## src/rtl/gpio_subsys_pkg.sv

```systemverilog
// Shared widths, arbiter state encoding and the round-robin tie-break helper
// used by the GPIO bus arbiter.
package gpio_subsys_pkg;

   localparam int ADDR_W = 24;
   localparam int DATA_W = 32;
   localparam int STRB_W = 4;

   typedef enum logic {
      IDLE = 1'b0,
      BUSY = 1'b1
   } arb_state_t;

   // Winner index; a tie goes to the master that did not win last time.
   function automatic logic pick_winner(input logic v0, input logic v1, input logic last);
      if (v0 && v1) begin
         return ~last;
      end
      return ~v0;
   endfunction

endpackage

```

## src/rtl/gpio_bus_arb_timer.sv

```systemverilog
// Slave wait counter for one BUSY transfer: clear wins over enable, expired_o is
// combinational from the count; no backpressure. TIMEOUT_CYCLES of 0 never expires.
module gpio_bus_arb_timer #(
   parameter int unsigned TIMEOUT_CYCLES = 255
) (
   input  logic sys_clk,
   input  logic rst_n,
   input  logic clr_i,
   input  logic en_i,
   output logic expired_o
);

   localparam int unsigned CNT_W = (TIMEOUT_CYCLES > 1) ? $clog2(TIMEOUT_CYCLES) : 1;
   localparam logic [CNT_W-1:0] LAST_CNT = CNT_W'(TIMEOUT_CYCLES - 1);

   logic [CNT_W-1:0] cnt_q, cnt_d;

   always_comb begin
      cnt_d = cnt_q;
      if (clr_i) begin
         cnt_d = '0;
      end else if (en_i) begin
         cnt_d = cnt_q + 1'b1;
      end
   end

   always_ff @(posedge sys_clk or negedge rst_n) begin
      if (!rst_n) begin
         cnt_q <= '0;
      end else begin
         cnt_q <= cnt_d;
      end
   end

   assign expired_o = (TIMEOUT_CYCLES != 0) && (cnt_q == LAST_CNT);

endmodule

```

## src/rtl/gpio_bus_arb.sv

```systemverilog
// Two-master round-robin arbiter for the GPIO slave bus: one IDLE cycle to latch, then
// BUSY until slave ready (combinational completion) or timeout; masters hold valid until ready.
module gpio_bus_arb
   import gpio_subsys_pkg::*;
#(
   parameter int unsigned       TIMEOUT_CYCLES = 255,
   parameter logic [DATA_W-1:0] ERR_RDATA      = 32'hDEAD_BEEF
) (
   input  logic              sys_clk,
   input  logic              rst_n,
   input  logic              m0_valid,
   input  logic [ADDR_W-1:0] m0_addr,
   input  logic              m0_write,
   input  logic [DATA_W-1:0] m0_wdata,
   input  logic [STRB_W-1:0] m0_wstrb,
   output logic [DATA_W-1:0] m0_rdata,
   output logic              m0_ready,
   output logic              m0_err,
   input  logic              m1_valid,
   input  logic [ADDR_W-1:0] m1_addr,
   input  logic              m1_write,
   input  logic [DATA_W-1:0] m1_wdata,
   input  logic [STRB_W-1:0] m1_wstrb,
   output logic [DATA_W-1:0] m1_rdata,
   output logic              m1_ready,
   output logic              m1_err,
   output logic              s_valid,
   output logic [ADDR_W-1:0] s_addr,
   output logic              s_write,
   output logic [DATA_W-1:0] s_wdata,
   output logic [STRB_W-1:0] s_wstrb,
   input  logic [DATA_W-1:0] s_rdata,
   input  logic              s_ready,
   output logic [1:0]        grant
);

   arb_state_t        state_q, state_d;
   logic              owner_q, owner_d;
   logic              last_q, last_d;
   logic [ADDR_W-1:0] addr_q, addr_d;
   logic              write_q, write_d;
   logic [DATA_W-1:0] wdata_q, wdata_d;
   logic [STRB_W-1:0] wstrb_q, wstrb_d;
   logic              win;
   logic              done;
   logic              tmr_expired;
   logic [DATA_W-1:0] rsp_rdata;

   always_comb begin
      state_d = state_q;
      owner_d = owner_q;
      last_d  = last_q;
      addr_d  = addr_q;
      write_d = write_q;
      wdata_d = wdata_q;
      wstrb_d = wstrb_q;
      win     = pick_winner(m0_valid, m1_valid, last_q);
      case (state_q)
         IDLE: begin
            if (m0_valid || m1_valid) begin
               state_d = BUSY;
               owner_d = win;
               last_d  = win;
               addr_d  = win ? m1_addr  : m0_addr;
               write_d = win ? m1_write : m0_write;
               wdata_d = win ? m1_wdata : m0_wdata;
               wstrb_d = win ? m1_wstrb : m0_wstrb;
            end
         end
         BUSY: begin
            if (s_ready || tmr_expired) begin
               state_d = IDLE;
            end
         end
      endcase
   end

   always_ff @(posedge sys_clk or negedge rst_n) begin
      if (!rst_n) begin
         state_q <= IDLE;
         owner_q <= 1'b0;
         last_q  <= 1'b1;
         addr_q  <= '0;
         write_q <= 1'b0;
         wdata_q <= '0;
         wstrb_q <= '0;
      end else begin
         state_q <= state_d;
         owner_q <= owner_d;
         last_q  <= last_d;
         addr_q  <= addr_d;
         write_q <= write_d;
         wdata_q <= wdata_d;
         wstrb_q <= wstrb_d;
      end
   end

   gpio_bus_arb_timer #(
      .TIMEOUT_CYCLES(TIMEOUT_CYCLES)
   ) u_timer (
      .sys_clk  (sys_clk),
      .rst_n    (rst_n),
      .clr_i    (state_q == IDLE),
      .en_i     ((state_q == BUSY) && !s_ready),
      .expired_o(tmr_expired)
   );

   // A real slave response on the timeout cycle takes precedence over the error.
   assign done      = (state_q == BUSY) && (s_ready || tmr_expired);
   assign rsp_rdata = s_ready ? s_rdata : ERR_RDATA;

   assign m0_ready = done && !owner_q;
   assign m1_ready = done && owner_q;
   assign m0_err   = m0_ready && !s_ready;
   assign m1_err   = m1_ready && !s_ready;
   assign m0_rdata = m0_ready ? rsp_rdata : '0;
   assign m1_rdata = m1_ready ? rsp_rdata : '0;

   assign s_valid = (state_q == BUSY);
   assign s_addr  = addr_q;
   assign s_write = write_q;
   assign s_wdata = wdata_q;
   assign s_wstrb = wstrb_q;
   assign grant   = (state_q == BUSY) ? {owner_q, ~owner_q} : 2'b00;

endmodule

```

## config.mk

```make
export PLATFORM = ihp-sg13g2
export DESIGN_NAME = gpio_bus_arb
export DESIGN_NICKNAME = d
export VERILOG_FILES = /design/src/rtl/gpio_subsys_pkg.sv /design/src/rtl/gpio_bus_arb_timer.sv /design/src/rtl/gpio_bus_arb.sv
export SDC_FILE = /design/constraint.sdc
export NUM_CORES = 1
export LEC_CHECK = 0
export ABC_AREA = 1
export BUFFER_PORTS_ARGS = -buffer_cell sg13g2_buf_2
export CAP_MARGIN = 10
export CORE_MARGIN = 20
export CORE_UTILIZATION = 48
export DETAILED_ROUTE_END_ITERATION = 16
export PLACE_DENSITY = 0.95
export SETUP_SLACK_MARGIN = 0.1
export SYNTH_ARGS = -nofsm -noshare
export SYNTH_HDL_FRONTEND = slang
export SYNTH_SLANG_ARGS = --single-unit
```

## constraint.sdc

```tcl
create_clock -name sys_clk -period 2.55 [get_ports sys_clk]
set_clock_uncertainty 0.2 [all_clocks]
set_input_delay 0.1275 -clock sys_clk [delete_from_list [all_inputs] [get_ports sys_clk]]
set_output_delay 0.1275 -clock sys_clk [all_outputs]
set_load 0.01 [all_outputs]
```

# == Word-level counts from Yosys, hierarchy flattened ==
# Index checks and enable logic that the tools add are counted.
# word_totals
regBits,72
word_cells,43
output_inout_bits,132
inputBits,159
# classes
reduce_logical,12
bitwise,4
muxes,16
eq_ne,2
n_addsub,1
# op_table
operator,count
32-bit two-way mux,4
24-bit two-way mux,1
8-bit two-way mux,2
"8-bit by 1-bit adder with 8-bit output, second input constant",1
"8-bit equality test, second input constant",1
1-bit logical AND,7
1-bit two-way mux,6
4-bit two-way mux,1
1-bit inverter,4
1-bit zero test,2
1-bit logical OR,2
2-bit two-way mux,1
"2-bit by 1-bit != test with 1-bit output, second input constant",1
1-bit one-hot mux with 2 select lines,1
2-bit AND reduction,1

# == Longest topological paths before layout ==
# Gate-level depths: netlist (run 1).
# logic_depth
depth_word,5
ltp_mapped,8

# == Modules after synthesis ==
# A second synthesis (run 1) with hierarchy kept.
# hier_totals
cells_unflattened,530
hier_area_um2,7722.1
# modules_own_cells
module,n_inst,cells_each,area_each_um2,seq_area_each_um2
gpio_bus_arb,1,482,6985.4,3135.3
gpio_bus_arb_timer,1,48,736.6,391.9

# == Least setup slack after synthesis (run 1) ==
# OpenSTA, ideal clock, no wires.
# synth_timing
path_type,register -> output
start,reg state_q (netlist: s_valid)
end,out m1_rdata[11]
path_buffers,2
t_arrival_ns,0.769
path_slack_ns,1.454
t_required_ns,2.223
path_stages_with_launch,7
cell_sequence,dfrbpq_1 -> buf_8 -> nand2_2 -> inv_4 -> nand2_2 -> buf_4 -> nor2_1
# synth_between
elab_chain_cells,3
# synth_rtl
element,line_no,rtl
"start, declared",gpio_bus_arb.sv:37,"arb_state_t state_q, state_d;"
"start signal, assigned",gpio_bus_arb.sv:88,state_q <= state_d;
1-bit logical AND,gpio_bus_arb.sv:109,assign done = (state_q == BUSY) && (s_ready || tmr_expired);
1-bit logical AND,gpio_bus_arb.sv:113,assign m1_ready = done && owner_q;
32-bit two-way mux,gpio_bus_arb.sv:117,assign m1_rdata = m1_ready ? rsp_rdata : '0;
"end, declared",gpio_bus_arb.sv:24,"output logic [DATA_W-1:0] m1_rdata,"
# No other way between the ends.

# == Final worst setup path (run 1) ==
# layout_timing
start,in m0_valid
end,reg addr_q[18] (netlist: s_addr[18])
# layout_between
elab_chain_cells,4
# layout_rtl
element,line_no,rtl
"start, declared",gpio_bus_arb.sv:11,"input logic m0_valid,"
1-bit logical AND,gpio_subsys_pkg.sv:16,if (v0 && v1) begin
1-bit two-way mux,gpio_subsys_pkg.sv:16,
1-bit two-way mux,gpio_subsys_pkg.sv:19,return ~v0;
24-bit two-way mux,gpio_bus_arb.sv:64,addr_d = win ? m1_addr : m0_addr;
"end signal, assigned",gpio_bus_arb.sv:91,addr_q <= addr_d;
"end, declared",gpio_bus_arb.sv:40,"logic [ADDR_W-1:0] addr_q, addr_d;"
# Several ways; a longest one is shown, not always the timed one.
# A chain may end at the register's enable or synchronous reset.

==> flow_metrics.py, run 1 <==
metrics = {
    "status": {
        "outcome": "finished with violations",
        "violations": "fanout limit",
    },
    "synthesis": {
        "syn_inst": 504,
        "avgSynthCellArea_um2": 14.19,
        "synth.area.top_cells": "dfrbpq_1 (49%), nand2_1 (20%), nand3_1 (8.2%)",
        "synth_compound_area_frac": 0.007359,
        "yosysWarnings": 1,
        "synthMostInstantiatedCell": "nand2_1",
        "synth_cell_types": 23,
        "yosys_register_bits": 72,
        "synth-seq-area-share": 0.4933,
        "synth_comb_area_leader": "simple AND/OR/NAND/NOR gates",
        "synth_common_cells": "nand2_1 (193), nor2_1 (80), dfrbpq_1 (72), nand3_1 (65), nor3_1 (20)",
        "synth-xor-area-share": 0,
        "synth_top_area_share": 0.4933,
        "synth_mux_area_frac": 0,
        "synth-main-ff-cell": "dfrbpq_1",
        "synth-simple-area-share": 0.4166,
        "synth_nets": 663,
        "synth_top_area_cell": "dfrbpq_1",
        "synth_area_um2": 7151,
    },
    "timing": {
        "fin_crit_sh": 0.8888,
        "finalMaxSlewViolations": 0,
        "slew_headroom": 0.8254,
        "setup_viol_count_final": 0,
        "worst-slew-pin-transition_ns": 0.4378,
        "rsz0062_at_grt": "no",
        "fin_crit_ns": 2.267,
        "tns_ns": 0,
        "hold_viol": 0,
        "fmax_mhz": 441.2,
        "drv_fanout": 1,
    },
    "global_route": {
        "grt_max_degree": 17,
        "antenna_found_initial": 0,
        "gr-total-overflow": 0,
        "grtUsageTotal": 0.1624,
        "grt_pass1_vias": 5776,
        "grt_pass1_wl_mm": 46.30,
    },
    "floorplanning": {
        "tap-cell-count": 0,
        "die_area_um2": 26260,
        "fp.dieH_um": 162.1,
        "fp.dieW_um": 162.1,
        "start_util": 0.5025,
        "core_um2": 14230,
        "ios": 291,
        "rows": 31,
    },
    "worst_hold_path": {
        "holdPathEnd": "owner_q",
        "hold_path_startpoint": "m1_valid",
        "whs_path_depth": 5,
        "hold_class": "in2reg",
    },
    "placed_design": {
        "globalplace.congestion": 0.6552,
        "place.detailed.hpwl_mm": 20.17,
        "portBuffers": 290,
    },
    "cells_and_area": {
        "fin_nets": 1122,
        "antenna_cells": 0,
        "drive_gt1_frac": 0.3385,
        "area_growth_pct": 70.49,
        "fillCellCount": 378,
    },
    "routing": {
        "drt_pre_antenna_iters": 5,
        "vias": 5929,
        "drt-vias-per-instance": 6.119,
        "drt_iter0_drc": 626,
        "drc": 0,
        "wl_mm": 32.50,
        "wl_per_cell_um": 33.54,
        "postRouteAntennaNets": 0,
    },
    "worst_setup_path": {
        "reg2reg_from": "s_valid",
        "worstPathRequired_ns": 2.57,
        "rrSetupSlack_ns": 0.33,
        "path_max_fanout": 8,
        "crit_arrival_ns": 2.28,
        "start_kind": "primary input",
        "path_class": "in2reg",
        "reg2reg_depth": 9,
        "worstReg2RegEnd": "s_addr[18]",
        "crit_path_end_kind": "flip-flop",
    },
    "clock_network": {
        "cts_made_buffers": 17,
        "root_buffer": "buf_4",
        "worstSkewPairLatency_ns": 0.33,
        "tritoncts": "built",
        "ctsResizeCount": 0,
        "htree_levels": 4,
        "cts.sinks": 72,
        "path_clk_slew_ns": 0.03,
        "clockBufferDepth": 2,
    },
    "pwr": {
        "p_total_mw": 5.045,
        "vdd_drop_max_mv": 7.587,
        "p_leak_nw": 282.4,
        "powerDensity_nw_per_um2": 413.8,
    },
    "flow_run": {
        "max-cap-violations": 0,
    },
}
worst max-delay path by stage:
| stage | from | to | slack (ns) | cells past startpoint |
|---|---|---|---|---|
| floorplan | s_valid | m1_rdata[11] | 1.45 | 6 |
| global placement | s_valid | s_addr[14] | 1.04 | 8 |
| detailed placement | s_valid | s_addr[21] | 0.94 | 8 |
| CTS | m0_valid | s_addr[18] | 0.55 | 10 |
| global route | m0_valid | s_addr[18] | 0.26 | 10 |
| finish | m0_valid | s_addr[18] | 0.28 | 10 |
critical path: stages:
cell and delay, ns:
dlygate4sd3_1 0.36, buf_2 0.09, o21ai_1 0.35, nor2b_2 0.24
buf_2 0.17, buf_1 0.16, buf_1 0.19, nand2_1 0.09
nand3_1 0.10, dlygate4sd3_1 0.41
where the power goes:
group | total (mW) | internal, mW | switching, mW
clock network | 0.827 | 0.482 | 0.345
logic | 1.90 | 1.02 | 0.885
registers | 2.32 | 2.10 | 0.219
registers in the layout, summed over array words and instances (netlist names):
signal / count
s_wstrb: 4
owner_q: 1
s_valid: 1
s_write: 1
last_q: 1
s_wdata: 32
u_timer.cnt_q: 8
s_addr: 24
kinds of logic after synthesis:
logic type | count (synthesis)
flip-flops | 72
AND/OR/NAND/NOR | 379
buffers and inverters | 48
AO/OA/AOI/OAI | 5
layout make-up:
class	count	area, um^2	area share
clock buffers	17	391.9	0.03215
clock inverters	8	43.55	0.003572
flip-flops and latches	72	3527	0.2893
multi-input cells	384	3032	0.2487
repair buffers	470	5073	0.4161
inverters	18	123.4	0.01012
through the flow:
step	setup slack (ns)	hold slack, ns	utilization	instance area (um^2)	cells
global placement	1.041	0.09726	0.6826	9714	819
detailed placement	0.9437	0.1057	0.6826	9714	819
global route	0.2600	0.1389	0.8567	12190	969
CTS	0.5516	0.03342	0.8567	12190	969
floorplan	1.454	0.02451	-	7151	504
finish	0.2835	0.1280	0.8567	12190	969
what timing repair did:
action | in CTS | in global routing
setup buffers | 0 | 0
setup endpoints to repair | 0 | 0
hold endpoints to repair | 75 | 0
hold buffers | 125 | 0
per-layer routing:
metal	global-route usage	vias to the layer above	wire (um)
Metal1	-	2570	-
Metal2	0.3846	2809	13790
Metal3	0.2453	536	14530
Metal4	0.04142	14	4072
Metal5	0	-	107
cell usage in the layout, fill, tap and decap left out, types with 3 or more instances in the layout:
cell	Yosys	final
inv_1	14	22
nand3_1	65	65
nand2_2	7	7
dlygate4sd3_1	0	125
nor2_1	80	80
buf_1	4	54
nor2_2	7	7
nor2b_1	3	3
dfrbpq_1	72	72
buf_2	7	291
buf_8	11	16
nor3_1	20	20
nand2_1	193	193
Power figures use the tool's default switching activity.
==> run 2: changes to the inputs <==
- ABC_AREA: 1 -> default
- CORE_ASPECT_RATIO: default -> 0.6
- CORE_UTILIZATION: 48 -> 50
- CTS_CLUSTER_DIAMETER: default -> 100
==> flow_metrics.py, run 2 <==
metrics = {
    "status": {
        "outcome": "finished with violations",
        "violations": "fanout limit",
    },
    "placed_design": {
        "placed_area_um2": 10630,
        "place.detailed.hpwl_mm": 22.97,
        "portBuffers": 290,
        "globalplace.congestion": 0.6142,
    },
    "floorplanning": {
        "core_um2": 15470,
        "rows": 25,
        "start_util": 0.5207,
        "ios": 291,
        "tap-cell-count": 0,
        "fp.dieH_um": 138.3,
        "fp.dieW_um": 203.9,
        "die_area_um2": 28190,
    },
    "routing": {
        "route.metal4.wl_mm": 4.403,
        "drt_pre_antenna_iters": 4,
        "wl_metal3_mm": 12.98,
        "postRouteAntennaNets": 0,
        "wl_mm": 36.61,
        "drc": 0,
        "vias": 6733,
        "metal2_length_mm": 19.17,
        "wl_per_cell_um": 36.39,
        "drt-vias-per-instance": 6.693,
        "drt_iter0_drc": 1002,
    },
    "worst_hold_path": {
        "holdPathEnd": "last_q",
        "whs_path_depth": 4,
        "hold_path_startpoint": "m1_valid",
        "hold_class": "in2reg",
    },
    "synthesis": {
        "synth_common_cells": "nand3_1 (185), dfrbpq_1 (72), o21ai_1 (67), a21oi_2 (48), nand2_1 (40)",
        "synth_area_um2": 8054,
        "synth_nets": 692,
        "synth_top_area_share": 0.4379,
        "synth.area.top_cells": "dfrbpq_1 (44%), nand3_1 (21%), a21oi_2 (8.7%)",
        "yosysWarnings": 1,
        "avgSynthCellArea_um2": 15.11,
        "synth_top_area_cell": "dfrbpq_1",
        "synth_cell_types": 26,
        "yosys_register_bits": 72,
        "syn_inst": 533,
        "synthMostInstantiatedCell": "nand3_1",
        "synth-seq-area-share": 0.4379,
        "synth-main-ff-cell": "dfrbpq_1",
    },
    "global_route": {
        "grt_pass1_wl_mm": 52.83,
        "grt_max_degree": 17,
        "gr-total-overflow": 0,
        "antenna_found_initial": 0,
        "grtUsageTotal": 0.1680,
        "grt_pass1_vias": 6461,
    },
    "worst_setup_path": {
        "rrSetupSlack_ns": 0.37,
        "crit_path_end_kind": "flip-flop",
        "reg2reg_from": "s_valid",
        "worstPathRequired_ns": 2.53,
        "crit_arrival_ns": 2.16,
        "worstReg2RegEnd": "s_wdata[24]",
        "reg2reg_depth": 8,
        "path_max_fanout": 8,
        "path_class": "reg2reg",
        "start_kind": "flip-flop",
    },
    "timing": {
        "whs_ns": 0.07677,
        "tns_ns": 0,
        "drv_fanout": 1,
        "rsz0062_at_grt": "no",
        "fin_crit_ns": 2.184,
        "slew_headroom": 0.8320,
        "setup_viol_count_final": 0,
        "worst-slew-pin-transition_ns": 0.4214,
        "finalMaxSlewViolations": 0,
        "fmax_mhz": 457.8,
        "fin_crit_sh": 0.8566,
        "hold_viol": 0,
    },
    "clock_network": {
        "cts_made_buffers": 17,
        "htree_levels": 4,
        "root_buffer": "buf_8",
        "cts_setup_buffers": 0,
        "worstSkewPairLatency_ns": 0.30,
        "path_clk_slew_ns": 0.03,
        "clockBufferDepth": 2,
        "tritoncts": "built",
        "cts.sinks": 72,
    },
    "cells_and_area": {
        "final_common_cell": "buf_2",
        "antenna_cells": 0,
        "layout_common_cells": "buf_2 (292), nand3_1 (185), dlygate4sd3_1 (128)",
        "area_growth_pct": 67.81,
        "finalInstanceArea_um2": 13520,
        "largest_reg_flops": 32,
        "drive_gt1_frac": 0.3569,
        "fin_nets": 1159,
    },
    "pwr": {
        "vdd_drop_max_mv": 12.71,
        "powerDensity_nw_per_um2": 423.5,
        "p_leak_nw": 290.1,
    },
    "flow_run": {
        "max-cap-violations": 0,
    },
}
-- run 2: cell count changes in the layout (fill, tap and decap cells not counted), moves of 7 or more --
cell,change
a21oi_2,+48
buf_1,+36
buf_16,+16
buf_8,-15
inv_1,-7
nand2_1,-153
nand2_2,-7
nand3_1,+120
nor2_1,-58
nor3_1,-20
o21ai_1,+65
-- run 2: stage by stage --
| stage | util | setup slack [ns] | std cells | total power [mW] |
|---|---|---|---|---|
| finish | 0.8738 | 0.3657 | 1006 | 5.724 |
| global route | 0.8738 | 0.2914 | 1006 | 5.894 |
| floorplan | - | 1.413 | 533 | 2.918 |
| global placement | 0.6874 | 1.004 | 853 | 3.592 |
| detailed placement | 0.6874 | 0.8977 | 853 | 3.651 |
| CTS | 0.8738 | 0.5400 | 1006 | 5.518 |
-- run 2: final cells by class --
class                      instances  area [um^2]
clock buffer                      17        749.3
timing repair buffer             510         5392
multi-input combinational        392         3765
clock inverter                     8        43.55
inverter                           7        38.10
sequential                        72         3527
fill                             435         1952
-- run 2: cell families (layout without fill, tap and decap cells) --
family,count (synthesis),count (layout),synth area share
AOI/OAI and AO/OA,122,122,0.1703
xor gates and xnor gates,2,2,0.003604
DFF,72,72,0.4379
muxes,1,1,0.002253
and+or+nand+nor,267,267,0.2913
buffers and inverters,69,542,0.09462
-- run 2: what timing repair did --
action                                  in CTS  in global routing
endpoints found under the hold margin       68                  0
hold buffers                               128                  0
endpoints found under the setup margin       0                  0
resized for setup                            0                  0
-- run 2: routing by layer --
layer / vias up / track usage / part of all wire
Metal5: - / 0 / 0.0015
Metal4: 8 / 0.03750 / 0.12
Metal3: 597 / 0.2118 / 0.35
Metal2: 3246 / 0.4567 / 0.52
Metal1: 2882 / - / -
-- run 2: how the worst max path moves through the flow --
stage | start | endpoint | slack [ns] | depth (start not counted)
3_5_place_dp | u_timer.cnt_q[4] | m0_rdata[31] | 0.90 | 6
6_report | s_valid | s_wdata[24] | 0.37 | 8
2_1_floorplan | u_timer.cnt_q[4] | m0_rdata[30] | 1.41 | 5
3_3_place_gp | u_timer.cnt_q[4] | m0_rdata[0] | 1.00 | 6
4_1_cts | s_valid | s_wdata[24] | 0.54 | 8
5_1_grt | s_valid | s_addr[7] | 0.29 | 7
-- run 2: power breakdown --
group          total [mW]  internal, mW  switching [mW]
logic                2.04          1.02            1.01
clock network        1.39         0.948           0.437
registers            2.30          2.10           0.205
-- run 2: worst max-delay path, cell delays in order (launching register included) --
cell and delay (ns):
dfrbpq_1 0.25, buf_1 0.18, buf_1 0.21, buf_1 0.22
buf_1 0.20, buf_1 0.22, o21ai_1 0.13, nand3_1 0.07
dlygate4sd3_1 0.38
==> run 3: changes to the inputs <==
- CORE_ASPECT_RATIO: 0.6 -> default
==> flow_metrics.py, run 3 (synthesized netlist as in run 2, its figures left out) <==
metrics = {
    "worst_setup_path": {
        "slowest_delay_ns": 0.40,
        "crit_family": "buffers and inverters",
        "path_cells": "buf_1, nor2b_1, buf_1, buf_1, buf_1, nand3_1, nand3_1, dlygate4sd3_1",
        "path_class": "reg2reg",
        "cpMostUsedCell": "buf_1",
        "crit_path_end_kind": "flip-flop",
        "reg2reg_depth": 8,
        "crit_buf_inv": 5,
        "worstReg2RegEnd": "s_addr[6]",
        "cp_slowest_cell": "dlygate4sd3_1",
        "worstPathRequired_ns": 2.57,
        "path_max_fanout": 8,
        "reg2reg_from": "s_valid",
        "crit_arrival_ns": 2.30,
        "rrSetupSlack_ns": 0.26,
        "start_kind": "flip-flop",
    },
    "clock_network": {
        "cts_setup_buffers": 0,
        "clockBufferDepth": 2,
        "tritoncts": "built",
        "ctsResizeCount": 0,
        "path_clk_slew_ns": 0.04,
        "root_buffer": "buf_4",
        "cts.sinks": 72,
        "cts_made_buffers": 17,
        "htree_levels": 4,
        "worstSkewPairLatency_ns": 0.33,
    },
    "status": {
        "violations": "fanout limit",
        "outcome": "finished with violations",
    },
    "routing": {
        "drt_pre_antenna_iters": 5,
        "vias": 6692,
        "drt_iter0_drc": 807,
        "postRouteAntennaNets": 0,
        "drc": 0,
        "wl_per_cell_um": 35.43,
        "wl_mm": 35.64,
        "drt-vias-per-instance": 6.652,
    },
    "floorplanning": {
        "fp.dieH_um": 166.9,
        "ios": 291,
        "core_um2": 15330,
        "die_area_um2": 27860,
        "rows": 32,
        "start_util": 0.5254,
        "fp.dieW_um": 166.9,
        "tap-cell-count": 0,
    },
    "cells_and_area": {
        "fin_nets": 1159,
        "drive_gt1_frac": 0.3559,
        "finalInstanceArea_um2": 13160,
        "largest_reg_flops": 32,
        "antenna_cells": 0,
        "final_common_cell": "buf_2",
        "layout_common_cells": "buf_2 (291), nand3_1 (185), dlygate4sd3_1 (128)",
        "area_growth_pct": 63.35,
    },
    "timing": {
        "fin_crit_ns": 2.287,
        "fmax_mhz": 437.2,
        "worst-slew-pin-transition_ns": 0.3982,
        "slew_headroom": 0.8412,
        "tns_ns": 0,
        "drv_fanout": 1,
        "finalMaxSlewViolations": 0,
        "hold_viol": 0,
        "fin_crit_sh": 0.8971,
        "rsz0062_at_grt": "no",
        "setup_viol_count_final": 0,
    },
    "placed_design": {
        "globalplace.congestion": 0.6192,
        "portBuffers": 290,
        "place.detailed.hpwl_mm": 22.93,
        "placed_area_um2": 10630,
    },
    "global_route": {
        "grtUsageTotal": 0.1680,
        "grt_max_degree": 17,
        "antenna_found_initial": 0,
        "gr-total-overflow": 0,
        "grt_pass1_vias": 6107,
        "grt_pass1_wl_mm": 51.31,
    },
    "worst_hold_path": {
        "hold_path_startpoint": "m1_valid",
        "whs_path_depth": 4,
        "hold_class": "in2reg",
        "holdPathEnd": "last_q",
    },
    "flow_run": {
        "max-cap-violations": 0,
    },
    "pwr": {
        "p_total_mw": 5.129,
        "vdd_drop_max_mv": 6.583,
        "p_leak_nw": 285.3,
        "powerDensity_nw_per_um2": 389.8,
    },
}
run 3: cell count changes in the layout (fill, tap and decap cells not counted):
cell	delta
buf_8	+15
buf_16	-16
buf_1	+1
buf_2	-1
buf_4	+1
run 3: layer usage:
metal | vias up | track usage | wire length [um]
Metal1 | 2887 | - | -
Metal2 | 3127 | 0.4874 | 18940
Metal3 | 670 | 0.1761 | 10800
Metal4 | 8 | 0.05437 | 5862
Metal5 | - | 0 | 40
run 3: cell type report:
cell class                      instances  area (um^2)
Clock buffer                           17        391.9
Clock inverter                          8        43.55
Fill cell                             493         2172
Inverter                                7        38.10
Multi-Input combinational cell        392         3765
Sequential cell                        72         3527
Timing Repair Buffer                  510         5391
run 3: power breakdown:
part | switching (mW) | total, mW | internal, mW
clock | 0.341 | 0.824 | 0.483
combinational | 0.987 | 2.01 | 1.02
sequential | 0.202 | 2.30 | 2.10
total | 1.53 | 5.13 | 3.60
run 3: worst max-delay path by stage:
| stage | to | slack (ns) | startpoint | cells after the start |
|---|---|---|---|---|
| finish | s_addr[6] | 0.26 | s_valid | 8 |
| global route | s_addr[6] | 0.19 | s_valid | 8 |
| CTS | s_wdata[17] | 0.50 | s_valid | 8 |
| global placement | m1_rdata[30] | 1.01 | u_timer.cnt_q[4] | 6 |
| floorplan | m0_rdata[30] | 1.41 | u_timer.cnt_q[4] | 5 |
| detailed placement | s_wdata[17] | 0.86 | s_valid | 7 |
run 3: per-stage QoR:
step                hold slack (ns)  instances    util  setup slack, ns
detailed placement           0.1121        853  0.6935           0.8607
global route                0.03443       1006  0.8583           0.1921
CTS                       0.0004855       1006  0.8583           0.5002
global placement             0.1057        853  0.6935            1.010
finish                      0.05077       1006  0.8583           0.2625
floorplan                   0.02451        533       -            1.413
run 3: repair_timing:
item | CTS | global route
hold buffers | 128 | 0
endpoints found under the setup margin | 0 | 0
hold endpoints to repair | 75 | 0
run 3: worst reg2reg max path, delay by kind of cell, from the launching register on:
family | cells | stage delay (ns)
buffers and inverters | 5 | 1.24
DFF | 1 | 0.25
and+or+nand+nor | 3 | 0.48
